### config.mk
export PLATFORM = ihp-sg13g2
export DESIGN_NAME = score_accumulator
export DESIGN_NICKNAME = d
export VERILOG_FILES = /design/src/rtl/score_pkg.sv /design/src/rtl/bcd_seq_conv.sv /design/src/rtl/score_accumulator.sv
export SDC_FILE = /design/constraint.sdc
export NUM_CORES = 1
export LEC_CHECK = 0
export ABC_AREA = 0
export BUFFER_PORTS_ARGS = -buffer_cell sg13g2_buf_2
export CAP_MARGIN = 10
export CELL_PAD_IN_SITES_DETAIL_PLACEMENT = 2
export CELL_PAD_IN_SITES_GLOBAL_PLACEMENT = 2
export CORE_MARGIN = 20
export CORE_UTILIZATION = 42
export DETAILED_ROUTE_END_ITERATION = 10
export HOLD_SLACK_MARGIN = 0.05
export PLACE_DENSITY = 0.9
export SETUP_SLACK_MARGIN = 0.3
export SLEW_MARGIN = 20
export SYNTH_ARGS = -nofsm -noshare
export SYNTH_HDL_FRONTEND = slang
export SYNTH_HIERARCHICAL = 1
export SYNTH_SLANG_ARGS = --single-unit
### constraint.sdc
create_clock -name iCLK -period 4.2 [get_ports iCLK]
set_input_delay 1.05 -clock iCLK [delete_from_list [all_inputs] [get_ports iCLK]]
set_output_delay 1.05 -clock iCLK [all_outputs]
set_load 0.05 [all_outputs]
### src/rtl/score_pkg.sv
// Shared constants, types and helpers for the brick-scoring engine.
// Holds the per-level point table, the combo width, the BCD converter states and saturating addition.
package score_pkg;

   localparam int LEVEL_CNT = 16;
   localparam int COMBO_W   = 3;

   // Index 0 is the top (most valuable) level; every level past the table scores 1.
   localparam logic [3:0] LEVEL_PTS [LEVEL_CNT] = '{
      4'd10, 4'd8, 4'd5, 4'd3, 4'd1, 4'd1, 4'd1, 4'd1,
      4'd1,  4'd1, 4'd1, 4'd1, 4'd1, 4'd1, 4'd1, 4'd1
   };

   typedef enum logic [1:0] {
      IDLE  = 2'd0,
      LOAD  = 2'd1,
      SHIFT = 2'd2,
      DONE  = 2'd3
   } bcd_state_e;

   function automatic logic [3:0] level_pts(input int lvl);
      logic [3:0] pts;
      pts = 4'd1;
      for (int i = 0; i < LEVEL_CNT; i++)
         if (lvl == i) pts = LEVEL_PTS[i];
      return pts;
   endfunction

   function automatic logic [31:0] sat_add(input logic [31:0] a, input logic [31:0] b,
                                           input logic [31:0] lim);
      logic [32:0] sum;
      sum = {1'b0, a} + {1'b0, b};
      return (sum > {1'b0, lim}) ? lim : sum[31:0];
   endfunction

endpackage

### src/rtl/bcd_seq_conv.sv
// Sequential double-dabble binary-to-BCD converter, one iteration per clock.
// start_i aborts any conversion in flight and forces a fresh one from IDLE.
module bcd_seq_conv
   import score_pkg::*;
#(
   parameter int SCORE_W    = 14,
   parameter int BCD_DIGITS = 5
) (
   input  logic                    clk_i,
   input  logic                    srst_i,
   input  logic                    start_i,
   input  logic [SCORE_W-1:0]      value_i,
   output logic                    busy_o,
   output logic                    valid_o,
   output logic [4*BCD_DIGITS-1:0] bcd_o
);

   localparam int CNT_W = $clog2(SCORE_W + 1);

   bcd_state_e                state_q;
   logic [SCORE_W-1:0]        latched_q;
   logic [SCORE_W-1:0]        bin_q;
   logic [4*BCD_DIGITS-1:0]   shift_q;
   logic [4*BCD_DIGITS-1:0]   adj_d;
   logic [4*BCD_DIGITS-1:0]   shift_d;
   logic [4*BCD_DIGITS-1:0]   bcd_q;
   logic [CNT_W-1:0]          cnt_q;
   logic                      valid_q;

   genvar gi;
   generate
      for (gi = 0; gi < BCD_DIGITS; gi++) begin : g_dig
         logic [3:0] dig;
         assign dig = shift_q[4*gi +: 4];
         assign adj_d[4*gi +: 4] = (dig >= 4'd5) ? dig + 4'd3 : dig;
      end
   endgenerate

   assign shift_d = {adj_d[4*BCD_DIGITS-2:0], bin_q[SCORE_W-1]};

   // Entering LOAD captures the operand; the LOAD cycle itself already runs the first iteration.
   always_ff @(posedge clk_i) begin
      if (srst_i) begin
         state_q   <= IDLE;
         latched_q <= '0;
         bin_q     <= '0;
         shift_q   <= '0;
         cnt_q     <= '0;
         bcd_q     <= '0;
         valid_q   <= 1'b1;
      end else if (start_i) begin
         state_q <= IDLE;
         valid_q <= 1'b0;
      end else begin
         case (state_q)
            IDLE: begin
               if (value_i != latched_q || !valid_q) begin
                  state_q   <= LOAD;
                  latched_q <= value_i;
                  bin_q     <= value_i;
                  shift_q   <= '0;
                  cnt_q     <= '0;
                  valid_q   <= 1'b0;
               end
            end
            LOAD, SHIFT: begin
               bin_q   <= bin_q << 1;
               shift_q <= shift_d;
               cnt_q   <= cnt_q + 1'b1;
               state_q <= (cnt_q == CNT_W'(SCORE_W - 1)) ? DONE : SHIFT;
            end
            DONE: begin
               bcd_q <= shift_q;
               if (value_i == latched_q) begin
                  valid_q <= 1'b1;
                  state_q <= IDLE;
               end else begin
                  state_q   <= LOAD;
                  latched_q <= value_i;
                  bin_q     <= value_i;
                  shift_q   <= '0;
                  cnt_q     <= '0;
               end
            end
            default: state_q <= IDLE;
         endcase
      end
   end

   assign busy_o  = (state_q != IDLE);
   assign valid_o = valid_q;
   assign bcd_o   = bcd_q;

endmodule

### src/rtl/score_accumulator.sv
// Brick-scoring engine: weighted awards, combo multiplier, saturating score, BCD display feed.
// Define SCORE_HIGH_SCORE_EN to build the high-score register; otherwise oHighScore is 0.
module score_accumulator
   import score_pkg::*;
#(
   parameter int NUM_ROWS       = 10,
   parameter int ROWS_PER_LEVEL = 2,
   parameter int SCORE_W        = 14,
   parameter int BCD_DIGITS     = 5,
   parameter int MAX_MULT       = 4
) (
   input  logic                    iCLK,
   input  logic                    iRST,
   input  logic                    iNewGame,
   input  logic                    iCollision,
   input  logic                    iBall,
   input  logic [NUM_ROWS-1:0]     iRowBricks,
   input  logic                    iPaddleHit,
   output logic [SCORE_W-1:0]      oScore,
   output logic [4*BCD_DIGITS-1:0] oScoreBCD,
   output logic                    oBcdValid,
   output logic [COMBO_W-1:0]      oCombo,
   output logic [SCORE_W-1:0]      oHighScore
);

   localparam logic [31:0] SCORE_MAX = {{(32-SCORE_W){1'b0}}, {SCORE_W{1'b1}}};

   logic               coll_q;
   logic [SCORE_W-1:0] score_q, score_d;
   logic [COMBO_W-1:0] combo_q, combo_d;
   logic [3:0]         row_pts [NUM_ROWS];
   logic [3:0]         pts;
   logic [31:0]        award;
   logic               take;
   logic               conv_busy, conv_valid;

   genvar gi;
   generate
      for (gi = 0; gi < NUM_ROWS; gi++) begin : g_row
         assign row_pts[gi] = level_pts(gi / ROWS_PER_LEVEL);
      end
   endgenerate

   // Walking downwards lets the lowest-index (highest-value) set row win.
   always_comb begin
      pts = '0;
      for (int r = NUM_ROWS - 1; r >= 0; r--)
         if (iRowBricks[r]) pts = row_pts[r];
   end

   assign take  = iCollision && !coll_q && iBall && (|iRowBricks);
   assign award = 32'(pts) * 32'(combo_q);

   always_comb begin
      score_d = score_q;
      combo_d = combo_q;
      if (iNewGame) begin
         score_d = '0;
         combo_d = COMBO_W'(1);
      end else begin
         if (take) score_d = SCORE_W'(sat_add(32'(score_q), award, SCORE_MAX));
         if (iPaddleHit)
            combo_d = COMBO_W'(1);
         else if (take && combo_q < COMBO_W'(MAX_MULT))
            combo_d = combo_q + 1'b1;
      end
   end

   always_ff @(posedge iCLK) begin
      if (iRST) begin
         coll_q  <= 1'b0;
         score_q <= '0;
         combo_q <= COMBO_W'(1);
      end else begin
         coll_q  <= iCollision;
         score_q <= score_d;
         combo_q <= combo_d;
      end
   end

   bcd_seq_conv #(
      .SCORE_W    (SCORE_W),
      .BCD_DIGITS (BCD_DIGITS)
   ) u_bcd (
      .clk_i   (iCLK),
      .srst_i  (iRST),
      .start_i (iNewGame),
      .value_i (score_q),
      .busy_o  (conv_busy),
      .valid_o (conv_valid),
      .bcd_o   (oScoreBCD)
   );

`ifdef SCORE_HIGH_SCORE_EN
   logic [SCORE_W-1:0] high_q;
   always_ff @(posedge iCLK) begin
      if (iRST)                 high_q <= '0;
      else if (score_q > high_q) high_q <= score_q;
   end
   assign oHighScore = high_q;
`else
   assign oHighScore = '0;
`endif

   assign oScore    = score_q;
   assign oCombo    = combo_q;
   assign oBcdValid = conv_valid && !conv_busy;

endmodule

==> results of run 1 <==
-- worst reg2reg max path: stages, from the launching register on --
cell and delay [ps]:
dfrbpq_1 230, buf_1 200, inv_1 170, a221oi_1 380
xnor2_1 180, xnor2_1 170, nor2_1 90, o21ai_1 180
a221oi_1 160, nor2_1 190, buf_1 220, and4_1 200
nor3_1 50
-- state kept, by name, summed over array words and instances, names as in the netlist --
signal           flops
u_bcd/valid_o        1
u_bcd/bin_q         14
u_bcd/bcd_o         20
oCombo               3
u_bcd/cnt_q          4
oScore              14
u_bcd/shift_q       20
u_bcd/latched_q     14
u_bcd/state_q        2
coll_q               1
-- final timing paths --
kind,slack (ps),depth (start not counted),endpoint,from
max,1030,14,oScore[10],iRowBricks[3]
min,290,2,u_bcd/shift_q[0],u_bcd/bin_q[13]
max reg2reg,1660,12,oScore[10],oCombo[0]
min reg2reg,290,2,u_bcd/shift_q[0],u_bcd/bin_q[13]
-- cell usage after synthesis, types with 5 or more instances --
master / count
nor3_1: 44
nand2b_1: 15
a21oi_1: 54
xnor2_1: 34
and4_1: 6
nor2b_1: 35
a21o_1: 5
nand2_1: 81
a221oi_1: 17
buf_1: 43
nand3_1: 24
a22oi_1: 6
nand4_1: 9
inv_1: 35
o21ai_1: 41
nor2_1: 60
dfrbpq_1: 93
mux2_1: 30
buf_8: 6
and2_1: 12
-- cell families (layout without fill, tap and decap cells) --
kind of cell / count (synthesis) / after routing
simple gates: 308 / 308
compound gates: 126 / 126
flops: 93 / 93
buf+inv: 92 / 160
xor+xnor: 38 / 38
mux: 34 / 34
other cells: 3 / 107
-- power by group through the flow --
stage	sequential, W	combinational (W)	clock, W
finish	0.00122	0.000162	0.000854
detailed placement	0.00123	0.000158	0
floorplan	0.00123	0.000130	0
global placement	0.00123	0.000152	0
global route	0.00122	0.000179	0.000902
CTS	0.00122	0.000159	0.000871
-- metal layers --
layer   vias up  wire (um)
Metal1     2656          -
Metal2     2427      14600
Metal3       48       9350
Metal4        0        343
Metal5        -          0
-- per-stage QoR --
stage	instance area (um^2)	hold slack [ps]	setup slack, ps
after floorplan	11300	262	1410
after CTS	12300	282	1080
after global routing	12300	311	894
final	12300	288	1030
after detailed placement	11500	283	828
after global placement	11500	278	1000
-- cell type report --
type / instances / area, um^2
flip-flops and latches: 93 / 4560
fillers: 1623 / 12200
multi-input cells: 506 / 5150
inverters: 36 / 198
clock inverters: 3 / 16.3
tie cells: 107 / 777
repair buffers: 104 / 851
clock buffers: 17 / 749
==> flow_summary.ini, run 1 <==
[sta]
finClkSkew_ps = 6.61
setup_tns_ps = 0
period_minus_slack_ps = 3170
min_period_over_period_pct = 75.5
drv_fanout = 1
max_freq_ghz = 0.315
hold_viol = 0
rsz0062_at_grt = false
setup_viol = 0
max_slew_margin_pct = 83.1
drv_slew = 0
worstMarginPinSlew_ps = 423

[clock_tree]
cts_buffer_depth = 2
ctsResizeCount = 0
cts-root-buf = buf_8
clkTransAtPathRegs_ps = 30
htreeDepth = 4
ctsHoldBuffers = 0
cts_buffers = 17
cts_setup_buffers = 0
cts_tree = done
worstSkewPairLatency_ps = 300
cts_sinks = 93

[cells_and_area]
layout.cells.non_filler = 866
area_growth_pct = 17.1
final_util_pct = 50.2
layout.nets = 881
layout_common_cells = 93 x dfrbpq_1, 93 x tiehi, 81 x nand2_1, 60 x nor2_1, 54 x a21oi_1
antenna_cells = 0
drive_above_1_share_pct = 10.0

[status]
status = complete, but fails checks
violations = fanout limit

[die]
rows = 41
die_w_um = 198
tap_cells = 0
die_h_um = 198
die_area_um2 = 39300
core_um2 = 24500
initial_core_util_pct = 42.9
io_pins = 68

[setup_path]
crit_slowest_cell = or4_2
crit_top_cell = buf_1
cp_max_fo = 8
worstPathArrival_ps = 3330
critPathTopFamily = simple AND/OR/NAND/NOR gates
crit_type = input pin to register
required_ps = 4360
timing.critical_path.buf_inv = 3
end_kind = register
worstSetupStartpointType = input pin
crit_chain = buf_2 -> or4_2 -> a21oi_2 -> buf_1 -> and2_1 -> or4_1 -> nand3_1 -> nand2_1 -> o21ai_1 -> a221oi_1 -> nor2_1 -> buf_1 -> and4_1 -> nor3_1
slowest_delay_ps = 330

[grt]
grt_busiest_layer = Metal2
grt_pass1_wl_mm = 38.7
grt_usage_pct = 8.48
grt_max_degree = 17
grtUsagemetal3_pct = 11.5
first_global_vias = 5574
antenna_found_initial = 0
grt_use_metal4_pct = 0.0913
grt-ovfl-total = 0
metal2_usage_pct = 23.8

[synth]
avgSynthCellArea_um2 = 15.1
yosysTopAreaCellShare_pct = 43.4
yosysSeqAreaShare_pct = 43.4
synthSimpleGateAreaFrac_pct = 25.7
synthTopCellsByArea = dfrbpq_1 43%, nand2_1 5.6%, mux2_1 5.2%
synth_cells = 694
synth_compound_area_share_pct = 12.2
synth_xor_area_share_pct = 5.25
yosys.cell_types.count = 42
ys_warn_count = 4
synth_largest_area_cell = dfrbpq_1
synth_comb_area_leader = simple AND/OR/NAND/NOR gates
yosys-mux-area-fraction_pct = 5.94
yosys_most_used_dff = dfrbpq_1
yosys_register_bits = 93
netlist_area_um2 = 10500

[power]
vdd.ir_drop.worst_v = 0.00335
switching_power_w = 0.000396
power.static_leakage_nw = 794
pwr_density_cell_nw_per_um2 = 182
p_sw_share_pct = 17.7
seqPwrFrac_pct = 54.5
internal_power_w = 0.00184
finalPower_w = 0.00224
p_clk_share_pct = 38.2
combPwrFrac_pct = 7.2

[drt]
ant_nets = 0
first_pass_iters = 4
routed_wl_mm = 24.3
wl_per_cell_um = 28.1
drc_errors = 0
avgViaCountPerCell = 5.92
initialDrtViolationCount = 285
vias = 5131

[placed_design]
dp.cells = 846
place_hpwl_mm = 18.5
gp_congestion = 0.499
port_buffers = 53

[min_path]
min_path_type = register to register

[run]
drv_cap = 0
(Power assumes the default switching activity.)
==> inputs of run 2 (changes only) <==
--- a/config.mk
+++ b/config.mk
@@ -11,10 +11,10 @@
 export CELL_PAD_IN_SITES_DETAIL_PLACEMENT = 2
 export CELL_PAD_IN_SITES_GLOBAL_PLACEMENT = 2
 export CORE_MARGIN = 20
-export CORE_UTILIZATION = 42
+export CORE_UTILIZATION = 39
 export DETAILED_ROUTE_END_ITERATION = 10
 export HOLD_SLACK_MARGIN = 0.05
-export PLACE_DENSITY = 0.9
+export PLACE_DENSITY = 0.84
 export SETUP_SLACK_MARGIN = 0.3
 export SLEW_MARGIN = 20
 export SYNTH_ARGS = -nofsm -noshare
==> constraint.sdc (replaced) <==
create_clock -name iCLK -period 3.2 [get_ports iCLK]
set_input_delay 0.8 -clock iCLK [delete_from_list [all_inputs] [get_ports iCLK]]
set_output_delay 0.8 -clock iCLK [all_outputs]
set_load 0.05 [all_outputs]
==> run 2 against run 1 <==
  * Setup slack got worse by 580 ps
  * Worst hold slack improved by 8.9 ps
  * Combinational power rose by 30%
  * Cell count up 0.58%
  * Cell area is 0.47% higher
  * Die area increased by 6.1%
  * Sequential power is 31% higher
  * The run still ends with fanout limit unresolved
  * Non-clock buffer count up 5
  * Core utilization down 2.7 points
  * First-iteration DRC count is 12% lower
  * Via count increased by 0.41%
  * Critical path depth up 2
==> flow_summary.ini, run 2 (synthesis results as in run 1) <==
[cells_and_area]
layout_common_cells = 93 x dfrbpq_1, 93 x tiehi, 81 x nand2_1, 59 x nor2_1
drive_above_1_share_pct = 10.3
finish.instance_area_um2 = 12400
area_growth_pct = 17.7
final_util_pct = 47.5
layout.nets = 886
antenna_cells = 0

[placed_design]
place_hpwl_mm = 18.5
placed_cell_area_um2 = 11500
port_buffers = 53
gp_congestion = 0.505
place_ws_ps = 53.9

[sta]
max_freq_ghz = 0.364
drv_fanout = 1
hold_viol = 0
setup_viol = 0
drv_slew = 0
period_minus_slack_ps = 2750
finClkSkew_ps = 28.2
setup_tns_ps = 0
worstMarginPinSlew_ps = 387
rsz0062_at_grt = false
setup_ws_ps = 452
min_period_over_period_pct = 85.9
max_slew_margin_pct = 84.6

[die]
core_um2 = 26000
tap_cells = 0
io_pins = 68
rows = 42
die_w_um = 204
initial_core_util_pct = 40.4
die_h_um = 204
die_area_um2 = 41700

[min_path]
min_path_cells = 2
min_path_type = register to register

[drt]
avgViaCountPerCell = 5.92
first_pass_iters = 4
initialDrtViolationCount = 252
drc_errors = 0
vias = 5152
routed_wl_mm = 24.4
wl_per_cell_um = 28.0
ant_nets = 0

[clock_tree]
cts_buffers = 17
cts-root-buf = buf_8
cts_sinks = 93
cts_buffer_depth = 2
clkTransAtPathRegs_ps = 30
cts_tree = done
ctsHoldBuffers = 0
htreeDepth = 4
worstSkewPairLatency_ps = 310

[grt]
grt-ovfl-total = 0
grt_pass1_wl_mm = 38.3
antenna_found_initial = 0
grt_max_degree = 17
first_global_vias = 5643
grt_usage_pct = 7.82

[setup_path]
reg2regPathDepth = 14
end_kind = register
required_ps = 3360
worstPathArrival_ps = 2910
crit_slowest_cell = or4_2
crit_type = input pin to register
worstSetupStartpointType = input pin
crit_top_cell = buf_1
cp_max_fo = 8
crit_chain = buf_2 -> or4_2 -> a21oi_2 -> buf_1 -> and2_1 -> or4_1 -> nand3_1 -> nand2_1 -> o21ai_1 -> a221oi_1 -> buf_1 -> nor3_2 -> buf_8 -> buf_1 -> o21ai_1 -> a221oi_1
slowest_delay_ps = 320

[power]
pwr_density_cell_nw_per_um2 = 237
finalPower_w = 0.00293
vdd.ir_drop.worst_v = 0.00542
power.static_leakage_nw = 882

[run]
drv_cap = 0

[status]
status = complete, but fails checks
violations = fanout limit
==> run 2: cell types whose count changed in the layout (fill, tap and decap cells not counted) <==
| cell | before | now |
|---|---|---|
| buf_1 | 51 | 54 |
| buf_2 | 53 | 54 |
| buf_8 | 1 | 2 |
| nor2_1 | 60 | 59 |
| nor2_2 | 1 | 2 |
==> run 2: worst paths after layout <==
path | slack [ps] | to | start
setup / recovery | 450 | oScore[6] | iRowBricks[3]
hold reg to reg | 300 | u_bcd/shift_q[0] | u_bcd/bin_q[13]
setup reg to reg | 870 | oScore[6] | oCombo[0]
hold / removal | 300 | u_bcd/shift_q[0] | u_bcd/bin_q[13]
==> run 2: critical path, delay by kind of cell <==
kind	cells	cell delay, ps
AND/OR/NAND/NOR	6	850
AO/OA/AOI/OAI	5	670
buffers and inverters	5	570
==> run 2: power breakdown <==
group,internal (W),switching (W),total (W)
Combinational,0.0000696,0.000142,0.000211
Sequential,0.00159,0.00000825,0.00160
Clock,0.000752,0.000370,0.00112
Total,0.00241,0.000520,0.00293
==> run 2: per-stage QoR <==
stage	cells	hold WS, ps
after floorplan	798	262
after detailed placement	842	290
final	871	297
after global placement	842	280
after global routing	871	297
after CTS	862	271
==> run 2: final cells by class <==
cell class                      instances  area, um^2
Fill cell                            1746       13600
Timing Repair Buffer                  109         905
Sequential cell                        93        4560
Multi-Input combinational cell        506        5150
Clock buffer                           17         749
Inverter                               36         198
Clock inverter                          3        16.3
Tie cell                              107         777
==> run 2: what timing repair did <==
action,in CTS,in global routing
hold endpoints to repair,0,0
endpoints found under the setup margin,0,13
gates resized for setup,0,1
setup buffers,0,9
==> run 2: routing by layer <==
layer | track usage (%) | vias to the layer above | routed length [um]
Metal5 | 0 | - | 0
Metal4 | 0 | 0 | 331
Metal3 | 11.3 | 58 | 9750
Metal2 | 21.1 | 2430 | 14300
Metal1 | - | 2664 | -
==> inputs of run 3 (changes only) <==
--- a/config.mk
+++ b/config.mk
@@ -8,10 +8,11 @@
 export ABC_AREA = 0
 export BUFFER_PORTS_ARGS = -buffer_cell sg13g2_buf_2
 export CAP_MARGIN = 10
-export CELL_PAD_IN_SITES_DETAIL_PLACEMENT = 2
-export CELL_PAD_IN_SITES_GLOBAL_PLACEMENT = 2
+export CELL_PAD_IN_SITES_DETAIL_PLACEMENT = 0
+export CELL_PAD_IN_SITES_GLOBAL_PLACEMENT = 1
 export CORE_MARGIN = 20
-export CORE_UTILIZATION = 39
+export CORE_UTILIZATION = 47
+export CTS_CLUSTER_DIAMETER = 40
 export DETAILED_ROUTE_END_ITERATION = 10
 export HOLD_SLACK_MARGIN = 0.05
 export PLACE_DENSITY = 0.84
==> run 3 against run 2 <==
  * The flow still finishes with violations (fanout limit)
  * Cell area decreased by 0.59%
  * Sequential share of layout area up 0.22 points
  * Power fell by 0.87%
  * Setup slack worse by 18 ps
  * First-iteration DRC count down 2.0%
  * Sequential cell count unchanged
  * Cell count is 0.80% lower
  * Critical path depth down 3
  * Via count is 2.3% lower
  * Clock-buffer cell count unchanged
  * Worst hold slack got worse by 11 ps
  * Sequential power about the same
==> flow_summary.ini, run 3 (synthesis results as in run 1) <==
[status]
status = complete, but fails checks
violations = fanout limit

[setup_path]
required_ps = 3370
end_kind = register
worstSetupStartpointType = input pin
critPathTopFamily = simple AND/OR/NAND/NOR gates
worstPathArrival_ps = 2940
timing.critical_path.buf_inv = 2
crit_type = input pin to register
crit_slowest_cell = nand3_1
slowest_delay_ps = 300
cp_max_fo = 8
crit_chain = buf_2 -> nor4_2 -> nand3_1 -> nand2_1 -> nand2_1 -> a221oi_1 -> nor2_1 -> o21ai_1 -> a221oi_1 -> nor2_1 -> buf_1 -> and4_1 -> nor3_1

[cells_and_area]
multi_input_area_um2 = 5150
layout.nets = 879
area_growth_pct = 17.0
antenna_cells = 0
num-fill-cells = 1172
drive_above_1_share_pct = 10.1
layout_common_cells = 93 x dfrbpq_1, 93 x tiehi, 81 x nand2_1, 60 x nor2_1, 54 x a21oi_1
seq_area_um2 = 4560

[clock_tree]
cts_tree = done
ctsResizeCount = 0
cts_buffers = 17
htreeDepth = 4
cts-root-buf = buf_8
cts_setup_buffers = 0
ctsHoldBuffers = 0
cts_buffer_depth = 2
cts_sinks = 93
clkTransAtPathRegs_ps = 30
worstSkewPairLatency_ps = 300

[sta]
max_freq_ghz = 0.362
setup_tns_ps = 0
max_slew_margin_pct = 84.0
drv_slew = 0
hold_viol = 0
worstMarginPinSlew_ps = 402
setup_viol = 0
finClkSkew_ps = 7.76
min_period_over_period_pct = 86.4
drv_fanout = 1
rsz0062_at_grt = false
setup_ws_ps = 434
period_minus_slack_ps = 2770

[power]
vdd.ir_drop.worst_v = 0.00670
power.static_leakage_nw = 632
seqPwrFrac_pct = 55.0
switching_power_w = 0.000495
combPwrFrac_pct = 7.0
pwr_density_cell_nw_per_um2 = 237
p_sw_share_pct = 17.0
internal_power_w = 0.00241
p_clk_share_pct = 38.0

[drt]
wl_per_cell_um = 22.9
avgViaCountPerCell = 5.82
initialDrtViolationCount = 247
drc_errors = 0
ant_nets = 0
routed_wl_mm = 19.8
vias = 5032
first_pass_iters = 4

[die]
tap_cells = 0
die_w_um = 189
rows = 38
io_pins = 68
die_area_um2 = 35900
die_h_um = 189
core_um2 = 21400
initial_core_util_pct = 49.0

[grt]
grt-ovfl-total = 0
grt_usage_pct = 7.68
first_global_vias = 5143
grt_pass1_wl_mm = 32.3
grt_max_degree = 17
antenna_found_initial = 0

[placed_design]
port_buffers = 53
place_ws_ps = 193
place_hpwl_mm = 15.3
gp_congestion = 0.514

[run]
drv_cap = 0

[min_path]
min_path_type = register to register
## run 3: through the flow
step	hold slack [ps]	power, W	std cells	cell area [um^2]	util [%]
CTS	275	0.00293	864	12300	57.3
finish	286	0.00291	864	12300	57.3
global route	310	0.00300	864	12300	57.3
detailed placement	279	0.00181	844	11500	53.7
floorplan	262	0.00179	798	11300	-
global placement	273	0.00181	844	11500	53.7
## run 3: cell type report
type | count | share of cell area, %
clock inverters | 3 | 0.133
clock buffers | 17 | 6.10
repair buffers | 102 | 6.81
inverters | 36 | 1.61
multi-input cells | 506 | 41.9
flip-flops and latches | 93 | 37.1
tie cells | 107 | 6.32
## run 3: power groups by stage
stage | logic, W | registers [W] | clock network, W
after floorplan | 0.000171 | 0.00161 | 0
after global placement | 0.000198 | 0.00161 | 0
after detailed placement | 0.000200 | 0.00161 | 0
after CTS | 0.000201 | 0.00160 | 0.00113
after global routing | 0.000225 | 0.00160 | 0.00117
final | 0.000203 | 0.00160 | 0.00111
## run 3: routing by layer
metal,GRT usage (%),routed length [um],vias to the layer above
Metal5,0,0,-
Metal4,0.186,662,0
Metal3,11.8,8530,124
Metal2,19.7,10600,2259
Metal1,-,-,2649
## run 3: worst min-delay path, delay by kind of cell (launching register included)
kind	cells	cell delay, ps
compound gates	1	40
flops	1	180
simple gates	1	40
## run 3: worst paths after layout
kind / start / to / slack (ps) / depth (start not counted)
worst max-delay path: iRowBricks[3] / oScore[12] / 430 / 13
worst max register to register: oCombo[2] / oScore[12] / 920 / 12
worst min register to register: u_bcd/bin_q[13] / u_bcd/shift_q[0] / 290 / 2
worst min-delay path: u_bcd/bin_q[13] / u_bcd/shift_q[0] / 290 / 2
